### src/rtl/mrv1_th_barrier.sv
// Barrier table, thread-active mask and spawn register for the thread scheduler.
// Releases and spawns appear one cycle after their input. Arrivals are always accepted, with no backpressure.
module mrv1_th_barrier #(
    parameter int NUM_THREADS_P  = 8,
    parameter int num_barriers_p = 8,
    localparam int wid_width_lp        = $clog2(NUM_THREADS_P),
    localparam int barrier_id_width_lp = $clog2(num_barriers_p)
) (
    input  logic                           clk_i,
    input  logic                           rst_i,
    input  logic                           barrier_vld_i,
    input  logic [barrier_id_width_lp-1:0] barrier_id_i,
    input  logic [wid_width_lp-1:0]        barrier_size_m1_i,
    input  logic [wid_width_lp-1:0]        barrier_wid_i,
    input  logic                           wspawn_vld_i,
    input  logic [NUM_THREADS_P-1:0]       wspawn_wmask_i,
    input  logic [31:0]                    wspawn_pc_i,
    input  logic                           exit_vld_i,
    input  logic [wid_width_lp-1:0]        exit_wid_i,
    output logic [NUM_THREADS_P-1:0]       th_active_mask_o,
    output logic [NUM_THREADS_P-1:0]       th_stall_mask_o,
    output logic                           release_vld_o,
    output logic [NUM_THREADS_P-1:0]       release_mask_o,
    output logic                           spawn_vld_o,
    output logic [NUM_THREADS_P-1:0]       spawn_mask_o,
    output logic [31:0]                    spawn_pc_o,
    output logic                           err_o
);

    logic                     ent_vld  [num_barriers_p];
    logic [wid_width_lp-1:0]  ent_size [num_barriers_p];
    logic [wid_width_lp-1:0]  ent_cnt  [num_barriers_p];
    logic [NUM_THREADS_P-1:0] ent_mask [num_barriers_p];

    logic                     sel_vld;
    logic [wid_width_lp-1:0]  sel_size;
    logic [wid_width_lp-1:0]  sel_cnt;
    logic [NUM_THREADS_P-1:0] sel_mask;
    logic [wid_width_lp-1:0]  eff_size;
    logic [NUM_THREADS_P-1:0] arr_bit;
    logic [NUM_THREADS_P-1:0] exit_bit;
    logic                     arr_bad;
    logic                     arr_ok;
    logic                     arr_fill;
    logic                     arr_wait;
    logic                     exit_bad;

    assign sel_vld  = ent_vld[barrier_id_i];
    assign sel_size = ent_size[barrier_id_i];
    assign sel_cnt  = ent_cnt[barrier_id_i];
    assign sel_mask = ent_mask[barrier_id_i];
    assign eff_size = sel_vld ? sel_size : barrier_size_m1_i;
    assign arr_bit  = NUM_THREADS_P'(1) << barrier_wid_i;
    assign exit_bit = NUM_THREADS_P'(1) << exit_wid_i;

    // A rejected arrival leaves the entry untouched; only the sticky error records it.
    assign arr_bad  = (|(sel_mask & arr_bit))
                    || (sel_vld && (barrier_size_m1_i != sel_size))
                    || !th_active_mask_o[barrier_wid_i];
    assign arr_ok   = barrier_vld_i && !arr_bad;
    assign arr_fill = arr_ok && (sel_cnt == eff_size);
    assign arr_wait = arr_ok && (sel_cnt != eff_size);
    assign exit_bad = exit_vld_i && (|(th_stall_mask_o & exit_bit));

    always_comb begin
        th_stall_mask_o = '0;
        for (int i = 0; i < num_barriers_p; i++) begin
            if (ent_vld[i]) begin
                th_stall_mask_o = th_stall_mask_o | ent_mask[i];
            end
        end
    end

    always_ff @(posedge clk_i or posedge rst_i) begin
        if (rst_i) begin
            for (int i = 0; i < num_barriers_p; i++) begin
                ent_vld[i]  <= 1'b0;
                ent_size[i] <= '0;
                ent_cnt[i]  <= '0;
                ent_mask[i] <= '0;
            end
        end else if (arr_fill) begin
            ent_vld[barrier_id_i]  <= 1'b0;
            ent_size[barrier_id_i] <= '0;
            ent_cnt[barrier_id_i]  <= '0;
            ent_mask[barrier_id_i] <= '0;
        end else if (arr_wait) begin
            ent_vld[barrier_id_i]  <= 1'b1;
            ent_size[barrier_id_i] <= eff_size;
            ent_cnt[barrier_id_i]  <= sel_cnt + wid_width_lp'(1);
            ent_mask[barrier_id_i] <= sel_mask | arr_bit;
        end
    end

    always_ff @(posedge clk_i or posedge rst_i) begin
        if (rst_i) begin
            th_active_mask_o <= NUM_THREADS_P'(1);
            release_vld_o    <= 1'b0;
            release_mask_o   <= '0;
            spawn_vld_o      <= 1'b0;
            spawn_mask_o     <= '0;
            spawn_pc_o       <= '0;
            err_o            <= 1'b0;
        end else begin
            // Spawn is OR-ed in after the exit clear so it wins on a same-thread collision.
            th_active_mask_o <= (th_active_mask_o & ~(exit_vld_i ? exit_bit : '0))
                              | (wspawn_vld_i ? wspawn_wmask_i : '0);
            release_vld_o    <= arr_fill;
            release_mask_o   <= arr_fill ? (sel_mask | arr_bit) : '0;
            spawn_vld_o      <= wspawn_vld_i;
            spawn_mask_o     <= wspawn_wmask_i;
            spawn_pc_o       <= wspawn_pc_i;
            err_o            <= err_o | (barrier_vld_i && arr_bad) | exit_bad;
        end
    end

endmodule

### config.mk
export PLATFORM = asap7
export DESIGN_NAME = mrv1_th_barrier
export DESIGN_NICKNAME = d
export VERILOG_FILES = /design/src/rtl/mrv1_th_barrier.sv
export SDC_FILE = /design/constraint.sdc
export NUM_CORES = 1
export LEC_CHECK = 0
export ABC_CLOCK_PERIOD_IN_PS = 1758
export BUFFER_PORTS_ARGS = -buffer_cell BUFx2_ASAP7_75t_R
export CAP_MARGIN = 10
export CORE_MARGIN = 1
export CORE_UTILIZATION = 60
export CORNER = TC
export CTS_CLUSTER_SIZE = 16
export DETAILED_ROUTE_END_ITERATION = 10
export PLACE_DENSITY = 0.83
export SETUP_SLACK_MARGIN = 30.0
export SYNTH_ARGS = -nofsm -noshare
export SYNTH_HDL_FRONTEND = slang
export SYNTH_SLANG_ARGS = --single-unit
### constraint.sdc
# times in ps, capacitances in fF
create_clock -name clk_i -period 1758 [get_ports clk_i]
set_input_delay 87.9 -clock clk_i [delete_from_list [all_inputs] [get_ports clk_i]]
set_output_delay 87.9 -clock clk_i [all_outputs]
set_load 0.5 [all_outputs]
# Word-level counts from Yosys, hierarchy flattened
# Cells that the tools add are included.
# W data, S select, Z words.
[word_totals]
inputBits = 57
out_inout_bits = 67
ff_bits = 179
word_cells = 129
[classes]
n_reduce_logical = 14
add_sub_neg = 1
eq_ne = 3
n_shift = 2
n_bitwise = 24
mux = 43
magnitude_cmp = 3
[op_table]
columns = ["op", "count"]
rows = [
  ["$mux W64", 2],
  ["$mux W8", 16],
  ["$mux W24", 4],
  ["$or A8 B8 Y8", 10],
  ["$and A64 B64 Y64", 1],
  ["$bwmux W64", 1],
  ["$not A64 Y64", 1],
  ["$and A24 B24 Y24", 2],
  ["$bwmux W24", 2],
  ["$and A8 B8 Y8", 4],
  ["$bmux W8 S3", 1],
  ["$demux W8 S3", 1],
  ["$not A24 Y24", 1],
  ["$bmux W3 S3", 2],
  ["$mux W3", 6],
  ["$not A8 Y8", 2],
  ["$reduce_or A8 Y1", 2],
  ["$shl A1 B3 Y8 const A", 2],
  ["$demux W3 S3", 1],
  ["$logic_and A1 B1 Y1", 7],
  ["$bmux W1 S3", 2],
  ["$ne A3 B3 Y1", 2],
  ["$ge A4 B4 Y1 const B", 1],
  ["$lt A3 B4 Y1 const B", 1],
  ["other kinds (10)", 16],
]

# Logic depth before layout (Yosys ltp)
# Gate-level depths: netlist of run 1.
[logic_depth]
word_depth = 19
depth_mapped = 13
ltp_nobuf = 8

# Least setup slack after synthesis of run 1
# OpenSTA, ideal clock, no wires.
[synth_path]
kind = "in2reg"
from = "in barrier_id_i[0]"
to = "reg ent_mask[24] (netlist bit)"
arrival_ps = 415.3
setup_ps = 18.9
required_ps = 1739.1
path_slack_ps = 1323.9
cell_stages = 12
n_path_buf = 5
path_cell_list = "BUFx6f BUFx4f BUFx4f OA211x2 AO21x1 OA21x2 OR4x1 NOR2x2 BUFx3 BUFx3 AND5x1 AO22x2"
[synth_via]
elab_chain_len = 12
[synth_rtl]
columns = ["item", "line_no", "text"]
rows = [
  ["from (decl)", "12", "input logic [barrier_id_width_lp-1:0] barrier_id_i,"],
  ["$not A3 Y4 (not written as such) *", "--", ""],
  ["$bmux W8 S3 or $bmux W3 S3 (tied branches)", "51, 49", ""],
  ["$mux W8 (not written as such) or $mux W3 (tied branches) (2 in a row)", "51, 49", ""],
  ["$and A8 B8 Y8 or $ne A3 B3 Y1 (tied branches)", "57, 58", ""],
  ["$reduce_or A8 Y1 or $logic_and A1 B1 Y1 (tied branches)", "57, 58", ""],
  ["$logic_or A1 B1 Y1", "58", "|| (sel_vld && (barrier_size_m1_i != sel_size))"],
  ["$logic_or A1 B1 Y1", "59", "|| !th_active_mask_o[barrier_wid_i];"],
  ["$logic_not A1 Y1", "60", "assign arr_ok = barrier_vld_i && !arr_bad;"],
  ["$logic_and A1 B1 Y1", "60", ""],
  ["$logic_and A1 B1 Y1, on equally long branches", "61, 62", ""],
  ["$mux W64 or $reduce_bool A2 Y1 (tied branches)", "--", ""],
  ["to (signal, indexed assignment)", "91", "ent_mask[barrier_id_i] <= sel_mask | arr_bit;"],
  ["to (decl)", "33", "logic [NUM_THREADS_P-1:0] ent_mask [num_barriers_p];"],
]
# Mark *: on every way between the ends. The rest lies on a longest branch, timed or not. The select of a mux whose other input is x is not followed.
# A chain may end at the register's enable or synchronous reset.

# Final worst setup path of run 1
[layout_path]
from = "in barrier_id_i[0]"
to = "reg ent_mask[49] (netlist bit)"
# The elaborated chain is that of the path after synthesis.

==> results of run 1 <==
worst paths after layout:
kind / start / depth (start not counted) / endpoint
min reg2reg: ent_cnt[5]$_DFFE_PP0P_ / 2 / ent_cnt[5]$_DFFE_PP0P_
min in group asynchronous: rst_i / 2 / spawn_mask_o[5]$_DFF_PP0_
max: barrier_id_i[0] / 11 / ent_mask[49]$_DFFE_PP0P_
max reg2reg: ent_vld[3]$_DFFE_PP0P_ / 9 / ent_mask[49]$_DFFE_PP0P_
max in group asynchronous: rst_i / 3 / spawn_pc_o[26]$_DFF_PP0_
min: wspawn_wmask_i[1] / 1 / spawn_mask_o[1]$_DFF_PP0_
per-layer routing:
| metal | track usage, % | routed length [µm] | up-vias |
|---|---|---|---|
| M3 | 28.2 | 1780 | 1301 |
| M4 | 4.14 | 692 | 118 |
| M2 | 33.2 | 1050 | 6113 |
| M6 | 0 | 2 | 0 |
| M5 | 2.31 | 84 | 4 |
| M7 | 0 | 0 | - |
| M1 | - | - | 4065 |
kinds of logic (layout without fill, tap and decap cells):
| logic type | after synthesis | in the layout | synth area share (%) |
|---|---|---|---|
| compound gates | 290 | 290 | 23.3 |
| buf+inv | 278 | 393 | 10.8 |
| other cells | 1 | 179 | 0.0302 |
| xor+xnor | 3 | 3 | 0.342 |
| simple gates | 289 | 289 | 18.7 |
| flops | 179 | 179 | 46.8 |
sequential cells by signal (all words and copies together), names as in the netlist:
register	cells
ent_mask	64
ent_cnt	24
release_mask_o	8
err_o	1
spawn_mask_o	8
th_active_mask_o	8
release_vld_o	1
ent_size	24
spawn_vld_o	1
spawn_pc_o	32
ent_vld	8
synthesized netlist by cell type (2+ instances only):
library cell | number | area, µm²
NOR2x2_ASAP7_75t_R | 2 | 0.292
BUFx6f_ASAP7_75t_R | 4 | 0.583
AO221x1_ASAP7_75t_R | 7 | 1.02
AND4x1_ASAP7_75t_R | 30 | 3.06
AO21x1_ASAP7_75t_R | 50 | 4.37
AOI22x1_ASAP7_75t_R | 2 | 0.292
INVx1_ASAP7_75t_R | 192 | 8.40
AO32x1_ASAP7_75t_R | 95 | 11.1
NAND2x1_ASAP7_75t_R | 52 | 4.55
OA211x2_ASAP7_75t_R | 34 | 3.97
OAI21x1_ASAP7_75t_R | 4 | 0.467
AOI211x1_ASAP7_75t_R | 2 | 0.350
AND5x1_ASAP7_75t_R | 14 | 1.63
AOI21x1_ASAP7_75t_R | 13 | 1.52
AND3x1_ASAP7_75t_R | 87 | 7.61
BUFx2_ASAP7_75t_R | 48 | 3.50
AND2x2_ASAP7_75t_R | 29 | 2.54
AO22x1_ASAP7_75t_R | 33 | 4.33
AO22x2_ASAP7_75t_R | 11 | 1.60
OA31x2_ASAP7_75t_R | 2 | 0.437
NOR2x1_ASAP7_75t_R | 26 | 2.27
DFFASRHQNx1_ASAP7_75t_R | 179 | 67.9
BUFx4f_ASAP7_75t_R | 5 | 0.583
OR2x2_ASAP7_75t_R | 2 | 0.175
OR3x1_ASAP7_75t_R | 24 | 2.10
BUFx3_ASAP7_75t_R | 26 | 2.27
NAND2x2_ASAP7_75t_R | 6 | 0.875
INVx2_ASAP7_75t_R | 2 | 0.117
OAI22x1_ASAP7_75t_R | 7 | 1.02
OA21x2_ASAP7_75t_R | 27 | 2.76
OR4x1_ASAP7_75t_R | 13 | 1.33
metrics by stage:
stage,total power [W],util (%)
after floorplan,0.000346,-
final,0.000475,70.0
after global routing,0.000488,70.0
after CTS,0.000470,68.8
after global placement,0.000374,66.4
after detailed placement,0.000376,66.4
critical path: stages:
cell and delay [ps]:
BUFx3_ASAP7_75t_R 49, BUFx3_ASAP7_75t_R 92, NAND2x1_ASAP7_75t_R 17, OA211x2_ASAP7_75t_R 42
OR3x1_ASAP7_75t_R 40, AOI21x1_ASAP7_75t_R 14, OR4x1_ASAP7_75t_R 20, AOI211x1_ASAP7_75t_R 64
BUFx6f_ASAP7_75t_R 61, NAND2x1_ASAP7_75t_R 129, AO32x1_ASAP7_75t_R 51
power by group:
group	total [W]	switching (W)	internal [W]
sequential	0.000179	0.0000231	0.000156
clock	0.0000951	0.0000486	0.0000466
combinational	0.000201	0.000116	0.0000852
total	0.000475	0.000187	0.000288
area by class of cell:
class	count	area (µm²)	area share, %
Clock inverter	12	2.00	1.20
Timing Repair Buffer	168	12.4	7.43
Inverter	194	8.56	5.13
Multi-Input combinational cell	582	61.4	36.7
Sequential cell	179	67.9	40.6
Tie cell	179	7.83	4.69
Clock buffer	19	3.65	2.18
Tap cell	114	3.32	1.99
==> summary.txt, run 1 <==
DIE
-----------------------------------------------------------------------------------------
Number of placement rows                                                               57
Initial Utilization                                                                 60.8%
I/O pin total                                                                         124
Core area                                                                         239 µm²
Floorplan die width                                                               17.5 µm
Chip Height                                                                       17.5 µm
DIE AREA                                                                          308 µm²

CLOCKING
-----------------------------------------------------------------------------------------
Maximum count of clock buffers along a single path                                      2
Register clock-pin slew on the reported worst setup and hold paths                  17 ps
Total clock buffers created by CTS                                                     17
Number of gates given a new drive strength after cts                                    0
Setup Fix Bufs, Post-CTS                                                                0
Clock Latency Late Sink                                                             87 ps
Clock H-tree levels                                                                     4
Clock net sink count                                                                  179
Post-CTS Hold Fix Bufs                                                                  0
Root buffer selected by CTS                                                  BUFx4_ASAP7_75t_R
CTS tree                                                                             done

ROUTE
-----------------------------------------------------------------------------------------
Final ANT Viol Nets                                                                     0
WL/cell                                                                           2.50 µm
Per-cell via count in the routed design                                              8.02
Remaining routing DRC violations                                                        0
Initial DRC Count                                                                     480
Number of iterations in the first detailed-routing pass                                 6
Via total after detailed routing                                                   11,600
Total wirelength of the detailed-routed design                                    3.62 mm

SYNTH
-----------------------------------------------------------------------------------------
Synth warnings                                                                          1
Distinct cell type count after synthesis                                               43
Netlist area before placement                                                     145 µm²
Sequential fraction of the synthesis area                                           46.8%
Count of state elements after synthesis                                               179
Proportion of register bits with asynchronous set or reset after synthesis           100%
Post-synth top flop                                                          DFFASRHQNx1_ASAP7_75t_R
Mean post-synth cell area                                                       0.139 µm²
Cell count after synthesis                                                          1,040

GLOBAL ROUTING
-----------------------------------------------------------------------------------------
Largest net degree at the start of global routing                                     119
Overflow left after global routing                                                      0
GRT Total Usage                                                                     13.8%
First-pass GRT wire length                                                        5.34 mm
Number of global-route vias before repair                                           9,723

POWER AND IR DROP
-----------------------------------------------------------------------------------------
Cell leakage power                                                                 106 nW
Largest voltage drop on the vdd net                                              0.954 mV
Power per unit of standard cell area                                          2850 nW/µm²

PLACE
-----------------------------------------------------------------------------------------
Final HPWL from detailed placement                                                2.23 mm
Placement Cell Area                                                               158 µm²
Worst slack at placement                                                          1032 ps
Number of buffers added on ports                                                      123
Number of placed instances, taps included                                           1,377
Global placer's final weighted congestion                                           0.584

CRITICAL PATH
-----------------------------------------------------------------------------------------
Type of element launching the critical path                                    input port
Critical path class                                                                in2reg
Critical Path Sink Type                                                          register
CP Data Arrival Time                                                               757 ps
R2R Setup Slk                                                                     1133 ps
Maximum fanout encountered on the critical timing path                                118
Required time at the worst-slack endpoint                                         1818 ps

LAYOUT
-----------------------------------------------------------------------------------------
Most frequent cells in the layout                                            191 x INVx1_ASAP7_75t_R, 179 x DFFASRHQNx1_ASAP7_75t_R, 179 x TIEHIx1_ASAP7_75t_R
Area growth from synthesis to layout                                                15.2%
Filler instances                                                                    1,207
Area of all placed cells without fillers                                          167 µm²
Ant. Diodes                                                                             0
Commonest non-fill, non-tap cell in the layout                               INVx1_ASAP7_75t_R
Ratio of cells with drive above 1 in the final layout                               24.1%
Number of standard cells in the final layout excluding fillers                      1,447
Number of nets in the final layout                                                  1,378

MIN PATH
-----------------------------------------------------------------------------------------
Path class of the lowest-slack min-delay path                                      in2reg

STA
-----------------------------------------------------------------------------------------
Final setup margin                                                                1061 ps
Final total negative setup slack                                                     0 ps
Setup violators final                                                                   0
Worst slack on hold paths                                                         3.60 ps
Max Clock Freq                                                                   1430 MHz
Share of the cycle needed by the critical path after routing                        39.6%
Slew Limit Headroom                                                                 5.84%
Final Skew                                                                        6.24 ps
Slew of the pin with the lowest slew margin                                        301 ps
Unrepaired setup endpoints after global routing                                        no
Hold Vio Cnt, Final                                                                     0
Max-slew violations                                                                     0
Final critical-path required period                                                697 ps

OUTCOME
-----------------------------------------------------------------------------------------
Run status                                                                   complete, no violations

RUN
-----------------------------------------------------------------------------------------
MaxCap Viol Count                                                                       0

Power figures use the tool's default switching activity.
==> run 2, diff against run 1 <==
ABC_CLOCK_PERIOD_IN_PS = 715   (was 1758)
clock period = 715 ps   (was 1758 ps; I/O delays follow)
==> run 2 against run 1 <==
Register-to-register slack lost 920 ps; setup slack lost 850 ps; via count grew 9.0%; flip-flop and latch count is the same; critical path type is now reg2reg; first-iteration DRC count grew 5.0%; global-route usage grew 1.8 points; clock skew grew 0.86 ps; sequential share of layout area shrank 2.4 points; wire length grew 11%.
==> summary.txt, run 2 (same netlist as run 1, synthesis figures left out) <==
OUTCOME
----------------------------------------------------------------------------------
Run status                                                            complete, no violations

DIE
----------------------------------------------------------------------------------
DIE AREA                                                                   308 µm²   unchanged
Floorplan die width                                                        17.5 µm   unchanged
I/O pin total                                                                  124   unchanged
Core area                                                                  239 µm²   unchanged
Chip Height                                                                17.5 µm   unchanged
Initial Utilization                                                          60.8%   unchanged
Number of placement rows                                                        57   unchanged

CRITICAL PATH
----------------------------------------------------------------------------------
CP Data Arrival Time                                                        573 ps   -184 ps
Startpoint of the worst setup timing path                             ent_vld[3]$_DFFE_PP0P_
Stages on worst setup path                                                       9   -2
Crit path max-delay family                                            simple AND/OR/NAND/NOR gates
Maximum fanout encountered on the critical timing path                          83   -30%
Slowest Stage Delay on Critical Path                                        108 ps   -21 ps
Worst-path cell chain                                                 NOR2x1 -> AO21x1 -> AOI221x1 -> NAND2x1 -> AND3x1 -> AOI211x1 -> BUFx6f -> NAND2x2 -> AO32x1
Required time at the worst-slack endpoint                                   781 ps   -1037 ps
Critical path class                                                        reg2reg
FF-to-FF Start                                                        ent_vld[3]$_DFFE_PP0P_
Crit path to                                                          ent_mask[47]$_DFFE_PP0P_
Critical Path Sink Type                                                   register
Type of element launching the critical path                               register
Depth of the most critical reg-to-reg path                                       9   unchanged
Number of buffers and inverters on the critical path                             1   -2
R2R Setup Slk                                                               208 ps   -925 ps
Capturing point of the worst reg2reg path                             ent_mask[47]$_DFFE_PP0P_
Highest-delay cell along the critical path                            DFFASRHQNx1_ASAP7_75t_R

GLOBAL ROUTING
----------------------------------------------------------------------------------
Overflow left after global routing                                               0   unchanged
Largest net degree at the start of global routing                               91   -24%
GRT Total Usage                                                              15.6%   +1.8 points
Number of global-route vias before repair                                   11,200   +15%
First-pass GRT wire length                                                 6.04 mm   +13%

POWER AND IR DROP
----------------------------------------------------------------------------------
Power per unit of standard cell area                                   6770 nW/µm²   +140%
Largest voltage drop on the vdd net                                        2.69 mV   +180%
Sequential share of power                                                    36.8%   -0.9 points
Cell leakage power                                                          116 nW   +9.8%
Part of the power in the clock network                                       20.3%   +0.3 points
Switching share of power                                                     40.0%   +0.51 points
Internal power component                                                0.000721 W   +150%
Combinational cell fraction of total power                                   42.9%   +0.6 points
Reported net switching power                                            0.000480 W   +160%

LAYOUT
----------------------------------------------------------------------------------
Area growth from synthesis to layout                                         22.3%
Flip-flop count of the largest register, all copies and words added             64   unchanged
Area of all sequential standard cells                                     67.9 µm²   unchanged
Leading registers by flop count                                       ent_mask: 64 flops, spawn_pc_o: 32 flops
Ratio of cells with drive above 1 in the final layout                        31.1%   +7.0 points
Register with the highest flop count                                      ent_mask
Area of combinational cells with multiple inputs                          61.4 µm²   unchanged
Ant. Diodes                                                                      0   unchanged
Commonest non-fill, non-tap cell in the layout                        BUFx2_ASAP7_75t_R
Most frequent cells in the layout                                     292 x BUFx2_ASAP7_75t_R, 191 x INVx1_ASAP7_75t_R, 179 x DFFASRHQNx1_ASAP7_75t_R, 179 x TIEHIx1_ASAP7_75t_R, 95 x AO32x1_ASAP7_75t_R
Number of nets in the final layout                                           1,514   +9.9%
Filler instances                                                             1,076   -11%

ROUTE
----------------------------------------------------------------------------------
Remaining routing DRC violations                                                 0   unchanged
WL/cell                                                                    2.54 µm   +1.6%
Total wirelength of the detailed-routed design                             4.02 mm   +11%
M3 wire length                                                             2.01 mm   +13%
Per-cell via count in the routed design                                       7.99   -0.38%
M4 WL                                                                       752 µm   +8.7%
DRT M2 WL                                                                  1.13 mm   +7.6%
Via total after detailed routing                                            12,600   +9.0%
Initial DRC Count                                                              504   +5.0%
Number of iterations in the first detailed-routing pass                          4   -2
Final ANT Viol Nets                                                              0   unchanged

STA
----------------------------------------------------------------------------------
Hold Vio Cnt, Final                                                              0   unchanged
Setup violators final                                                            0   unchanged
Slew of the pin with the lowest slew margin                                 230 ps   -71.5 ps
Final total negative setup slack                                              0 ps   unchanged
Worst slack on hold paths                                                  1.09 ps   -2.51 ps
Slew Limit Headroom                                                          28.2%   +22 points
Final critical-path required period                                         507 ps
Unrepaired setup endpoints after global routing                                 no
Max Clock Freq                                                            1970 MHz
Share of the cycle needed by the critical path after routing                 70.9%
Final Skew                                                                 7.10 ps   +0.858 ps
Max-slew violations                                                              0   unchanged

CLOCKING
----------------------------------------------------------------------------------
Clock net sink count                                                           179   unchanged
Clock H-tree levels                                                              4   unchanged
Clock Latency Late Sink                                                      88 ps   about the same
Total clock buffers created by CTS                                              17   unchanged
Root buffer selected by CTS                                           BUFx4_ASAP7_75t_R
CTS tree                                                                      done
Maximum count of clock buffers along a single path                               2   unchanged
Register clock-pin slew on the reported worst setup and hold paths           21 ps   +4 ps

MIN PATH
----------------------------------------------------------------------------------
Path class of the lowest-slack min-delay path                             in2async

RUN
----------------------------------------------------------------------------------
MaxCap Viol Count                                                                0   unchanged

PLACE
----------------------------------------------------------------------------------
Global placer's final weighted congestion                                    0.623   +6.6%
Final HPWL from detailed placement                                         2.35 mm   +5.3%
Number of buffers added on ports                                               123   unchanged

run 2: how the worst min path moves through the flow:
stage,endpoint,from,slack (ps),cells past startpoint
2_1_floorplan,spawn_mask_o[0]$_DFF_PP0_,wspawn_wmask_i[0],25,0
3_3_place_gp,spawn_pc_o[3]$_DFF_PP0_,wspawn_pc_i[3],41,1
3_5_place_dp,spawn_pc_o[22]$_DFF_PP0_,wspawn_pc_i[22],41,1
4_1_cts,ent_size[12]$_DFFE_PP0P_,barrier_vld_i,0.06,3
5_1_grt,th_active_mask_o[2]$_DFF_PP0_,exit_wid_i[0],3,4
6_report,spawn_pc_o[22]$_DFF_PP0_,rst_i,1,4
run 2: power groups by stage:
stage	Combinational, W	Clock (W)	Sequential, W
floorplan	0.000413	0	0.000436
global placement	0.000481	0	0.000446
detailed placement	0.000485	0	0.000447
CTS	0.000502	0.000243	0.000441
global route	0.000532	0.000252	0.000446
finish	0.000515	0.000244	0.000442
run 2: per-layer routing:
| metal | GRT usage (%) | share of wire (%) | vias to the layer above |
|---|---|---|---|
| M7 | 0 | 0 | - |
| M6 | 0 | 0 | 0 |
| M5 | 3.25 | 3.0 | 2 |
| M4 | 4.57 | 19 | 143 |
| M3 | 32.8 | 50 | 1534 |
| M2 | 36.0 | 28 | 6626 |
| M1 | - | - | 4338 |
run 2: per-stage QoR:
step | worst slack, ps | cells | cell area, µm² | utilization (%) | power [W]
CTS | 225 | 1580 | 177 | 74.3 | 0.00119
finish | 208 | 1583 | 177 | 74.4 | 0.00120
detailed placement | 153 | 1382 | 159 | 66.7 | 0.000933
global route | 200 | 1583 | 177 | 74.4 | 0.00123
floorplan | 316 | 1218 | 153 | - | 0.000849
global placement | 161 | 1382 | 159 | 66.7 | 0.000927
run 2: worst min-delay path, stage by stage:
cell	delay, ps
BUFx2_ASAP7_75t_R	16
BUFx2_ASAP7_75t_R	18
BUFx2_ASAP7_75t_R	21
INVx5_ASAP7_75t_R	41
run 2: final cells by class:
class	count	area share (%)
repair buffers	304	12.7
flip-flops and latches	179	38.3
clock buffers	18	2.01
clock inverters	13	1.28
well taps	114	1.87
inverters	194	4.83
multi-input cells	582	34.6
tie cells	179	4.41
run 2: repair_timing:
action | in CTS | in global routing
endpoints found under the hold margin | 139 | 3
setup buffers | 0 | 0
resized for setup | 0 | 0
hold buffers | 167 | 3
==> run 3, diff against run 2 <==
ABC_AREA = 1   (was default)
ABC_CLOCK_PERIOD_IN_PS = 488   (was 715)
PLACE_DENSITY = 0.81   (was 0.83)
clock period = 488 ps   (was 715 ps; I/O delays follow)
==> run 3 against run 2 <==
Combinational power grew to 2.7 times the previous value; largest power group unchanged; final area is 45% higher; global-route usage up 0.97 points; final cell count rose by 51%; critical endpoint is now ent_mask[55]$_DFFE_PP0P_; fmax is 13% higher.
==> summary.txt, run 3 <==
STA
-----------------------------------------------------------------------------------------
Hold Vio Cnt, Final                                                                     0   unchanged
Unrepaired setup endpoints after global routing                                        no
Share of the cycle needed by the critical path after routing                        91.9%   +21 points
Max-slew violations                                                                     0   unchanged
Final critical-path required period                                                448 ps   -58.6 ps
Final total negative setup slack                                                     0 ps   unchanged
Max Clock Freq                                                                   2230 MHz   +13%
Setup violators final                                                                   0   unchanged
Final Skew                                                                        6.96 ps   -0.142 ps
Slew of the pin with the lowest slew margin                                        284 ps   +54.2 ps
Slew Limit Headroom                                                                 11.2%   -17 points

ROUTE
-----------------------------------------------------------------------------------------
Via total after detailed routing                                                   18,100   +43%
Final ANT Viol Nets                                                                     0   unchanged
Total wirelength of the detailed-routed design                                    6.03 mm   +50%
M3 wire length                                                                    3.09 mm   +54%
DRT M2 WL                                                                         1.77 mm   +56%
Per-cell via count in the routed design                                              7.61   -4.8%
Number of iterations in the first detailed-routing pass                                 6   +2
Initial DRC Count                                                                     384   -24%
WL/cell                                                                           2.53 µm   -0.42%
Remaining routing DRC violations                                                        0   unchanged
M4 WL                                                                             1.00 mm   +33%

SYNTH
-----------------------------------------------------------------------------------------
Mean post-synth cell area                                                       0.126 µm²   -9.9%
Post-synth top flop                                                          DFFASRHQNx1_ASAP7_75t_R
Post-synthesis cell type with the largest combined area                      DFFASRHQNx1_ASAP7_75t_R
Yosys top cell area share                                                           31.6%   -15 points
Synth warnings                                                                          1   unchanged
Distinct cell type count after synthesis                                               32   -26%
Cell count after synthesis                                                          1,711   +65%
Proportion of register bits with asynchronous set or reset after synthesis           100%   unchanged
Largest cells by area after synthesis                                        DFFASRHQNx1_ASAP7_75t_R 32%, NAND2x1_ASAP7_75t_R 13%, OAI21x1_ASAP7_75t_R 9.1%
Sequential fraction of the synthesis area                                           31.6%   -15 points
Netlist area before placement                                                     215 µm²   +48%
Synth cell count leaders                                                     317 x NAND2x1_ASAP7_75t_R, 206 x INVx1_ASAP7_75t_R, 179 x DFFASRHQNx1_ASAP7_75t_R, 174 x NOR2x1_ASAP7_75t_R, 168 x OAI21x1_ASAP7_75t_R
Count of state elements after synthesis                                               179   unchanged
Dominant cell by count in the synthesized netlist                            NAND2x1_ASAP7_75t_R

CRITICAL PATH
-----------------------------------------------------------------------------------------
Depth of the most critical reg-to-reg path                                             15   +6
Critical path class                                                               reg2reg
Maximum fanout encountered on the critical timing path                                 22   -73%
Capturing point of the worst reg2reg path                                    ent_mask[55]$_DFFE_PP0P_
FF-to-FF Start                                                               ent_vld[5]$_DFFE_PP0P_
CP Data Arrival Time                                                               517 ps   -56 ps
Type of element launching the critical path                                      register
R2R Setup Slk                                                                       40 ps   -168 ps
Critical Path Sink Type                                                          register
Required time at the worst-slack endpoint                                          557 ps   -224 ps

GLOBAL ROUTING
-----------------------------------------------------------------------------------------
First-pass GRT wire length                                                        9.04 mm   +50%
Largest net degree at the start of global routing                                     111   +22%
Overflow left after global routing                                                      0   unchanged
Number of global-route vias before repair                                          16,300   +45%
GRT Total Usage                                                                     16.6%   +0.97 points

LAYOUT
-----------------------------------------------------------------------------------------
Utilization of the core after routing                                               73.3%   -1.1 points
Flip-flop count of the largest register, all copies and words added                    64   unchanged
Ratio of cells with drive above 1 in the final layout                               24.1%   -7.0 points
Ant. Diodes                                                                             0   unchanged
Area growth from synthesis to layout                                                20.0%
Number of nets in the final layout                                                  2,290   +51%
Leading registers by flop count                                              ent_mask: 64 flops, spawn_pc_o: 32 flops
Most frequent cells in the layout                                            337 x BUFx2_ASAP7_75t_R, 317 x NAND2x1_ASAP7_75t_R, 205 x INVx1_ASAP7_75t_R
Register with the highest flop count                                             ent_mask
Commonest non-fill, non-tap cell in the layout                               BUFx2_ASAP7_75t_R
Area of all placed cells without fillers                                          258 µm²   +45%

POWER AND IR DROP
-----------------------------------------------------------------------------------------
Largest voltage drop on the vdd net                                               4.54 mV   +69%
Power per unit of standard cell area                                          9590 nW/µm²   +42%
Reported net switching power                                                    0.00119 W   +150%
Combinational cell fraction of total power                                          56.5%   +14 points
Sequential share of power                                                           29.2%   -7.6 points
Internal power component                                                        0.00129 W   +78%
Part of the power in the clock network                                              14.3%   -6.0 points
Cell leakage power                                                                 190 nW   +64%
Switching share of power                                                            48.0%   +8.0 points

RUN
-----------------------------------------------------------------------------------------
MaxCap Viol Count                                                                       0   unchanged

DIE
-----------------------------------------------------------------------------------------
Initial Utilization                                                                 61.1%   +0.28 points
Chip Height                                                                       20.9 µm   +19%
Floorplan die width                                                               20.9 µm   +19%
I/O pin total                                                                         124   unchanged
DIE AREA                                                                          438 µm²   +42%
Number of placement rows                                                               69   +21%
Core area                                                                         352 µm²   +48%

CLOCKING
-----------------------------------------------------------------------------------------
Clock net sink count                                                                  179   unchanged
Root buffer selected by CTS                                                  BUFx4_ASAP7_75t_R
Register clock-pin slew on the reported worst setup and hold paths                  19 ps   -2 ps
Clock H-tree levels                                                                     4   unchanged
CTS tree                                                                             done
Clock Latency Late Sink                                                             91 ps   +2 ps
Maximum count of clock buffers along a single path                                      2   unchanged
Total clock buffers created by CTS                                                     17   unchanged

MIN PATH
-----------------------------------------------------------------------------------------
Path class of the lowest-slack min-delay path                                    in2async

PLACE
-----------------------------------------------------------------------------------------
Number of buffers added on ports                                                      123   unchanged
Global placer's final weighted congestion                                           0.647   +3.9%
Final HPWL from detailed placement                                                3.98 mm   +70%
Placement Cell Area                                                               236 µm²   +48%

OUTCOME
-----------------------------------------------------------------------------------------
Run status                                                                   complete, no violations

[run 3: area by class of cell]
| type | count | area (µm²) |
|---|---|---|
| clock buffers | 19 | 3.72 |
| clock inverters | 13 | 1.44 |
| fillers | 1667 | 94.1 |
| inverters | 211 | 9.48 |
| multi-input cells | 1198 | 127 |
| flip-flops and latches | 179 | 67.9 |
| well taps | 138 | 4.02 |
| tie cells | 179 | 7.83 |
| repair buffers | 447 | 37.0 |
[run 3: kinds of logic (layout without fill, tap and decap cells)]
| family | after synthesis | after routing | share of synthesized area (%) |
|---|---|---|---|
| buf+inv | 333 | 690 | 9.51 |
| flops | 179 | 179 | 31.6 |
| other cells | 1 | 179 | 0.0203 |
| xor+xnor | 8 | 8 | 0.597 |
| simple gates | 707 | 707 | 33.6 |
| compound gates | 483 | 483 | 24.7 |
[run 3: what timing repair did]
item                                    4_1_cts  5_1_grt
gates resized for setup                       0        0
setup buffers                                 0       14
endpoints found under the hold margin       157        2
hold buffers                                213        2
endpoints found under the setup margin        0        8
[run 3: power groups by stage]
| stage | clock network, W | registers [W] | logic [W] |
|---|---|---|---|
| 6_report | 0.000354 | 0.000722 | 0.00140 |
| 3_3_place_gp | 0 | 0.000722 | 0.00131 |
| 2_1_floorplan | 0 | 0.000708 | 0.00111 |
| 4_1_cts | 0.000355 | 0.000717 | 0.00135 |
| 3_5_place_dp | 0 | 0.000725 | 0.00132 |
| 5_1_grt | 0.000366 | 0.000728 | 0.00144 |
[run 3: metal layers]
metal	up-vias	track usage (%)	part of all wire, %
M1	6389	-	-
M5	6	3.36	2.7
M3	1863	35.5	51
M4	171	5.05	17
M6	0	0	0.066
M2	9706	36.9	29
M7	-	0	0
[run 3: worst max path at each step]
stage	start	end	slack [ps]	depth (start not counted)
detailed placement	barrier_id_i[1]	ent_cnt[15]$_DFFE_PP0P_	15	17
finish	ent_vld[5]$_DFFE_PP0P_	ent_mask[55]$_DFFE_PP0P_	40	15
floorplan	ent_cnt[6]$_DFFE_PP0P_	ent_mask[25]$_DFFE_PP0P_	85	14
CTS	ent_vld[5]$_DFFE_PP0P_	ent_vld[2]$_DFFE_PP0P_	42	13
global placement	barrier_id_i[0]	ent_vld[2]$_DFFE_PP0P_	21	17
global route	ent_vld[6]$_DFFE_PP0P_	ent_mask[48]$_DFFE_PP0P_	30	15
[run 3: stage by stage]
| step | power [W] | setup slack (ps) | hold slack, ps | cells |
|---|---|---|---|---|
| 2_1_floorplan | 0.00181 | 85.4 | 14.0 | 1889 |
| 4_1_cts | 0.00243 | 42.1 | 0.116 | 2368 |
| 6_report | 0.00247 | 39.6 | 3.42 | 2384 |
| 3_5_place_dp | 0.00205 | 14.8 | 29.9 | 2123 |
| 5_1_grt | 0.00254 | 29.6 | 1.58 | 2384 |
| 3_3_place_gp | 0.00203 | 21.4 | 29.8 | 2123 |
[run 3: critical path, cell delays in order, from the launching register on]
cell and delay [ps]:
DFFASRHQNx1_ASAP7_75t_R 68, NOR2x1_ASAP7_75t_R 18, OAI21x1_ASAP7_75t_R 12, AOI21x1_ASAP7_75t_R 30, NOR2x2_ASAP7_75t_R 38, INVx2_ASAP7_75t_R 20
NAND2x1_ASAP7_75t_R 16, AOI21x1_ASAP7_75t_R 17, NOR2x1_ASAP7_75t_R 21, NOR2x1_ASAP7_75t_R 20, NAND2x2_ASAP7_75t_R 30, BUFx3_ASAP7_75t_R 32
AOI21x1_ASAP7_75t_R 14, BUFx6f_ASAP7_75t_R 39, NOR2x1_ASAP7_75t_R 23, AOI21x1_ASAP7_75t_R 15
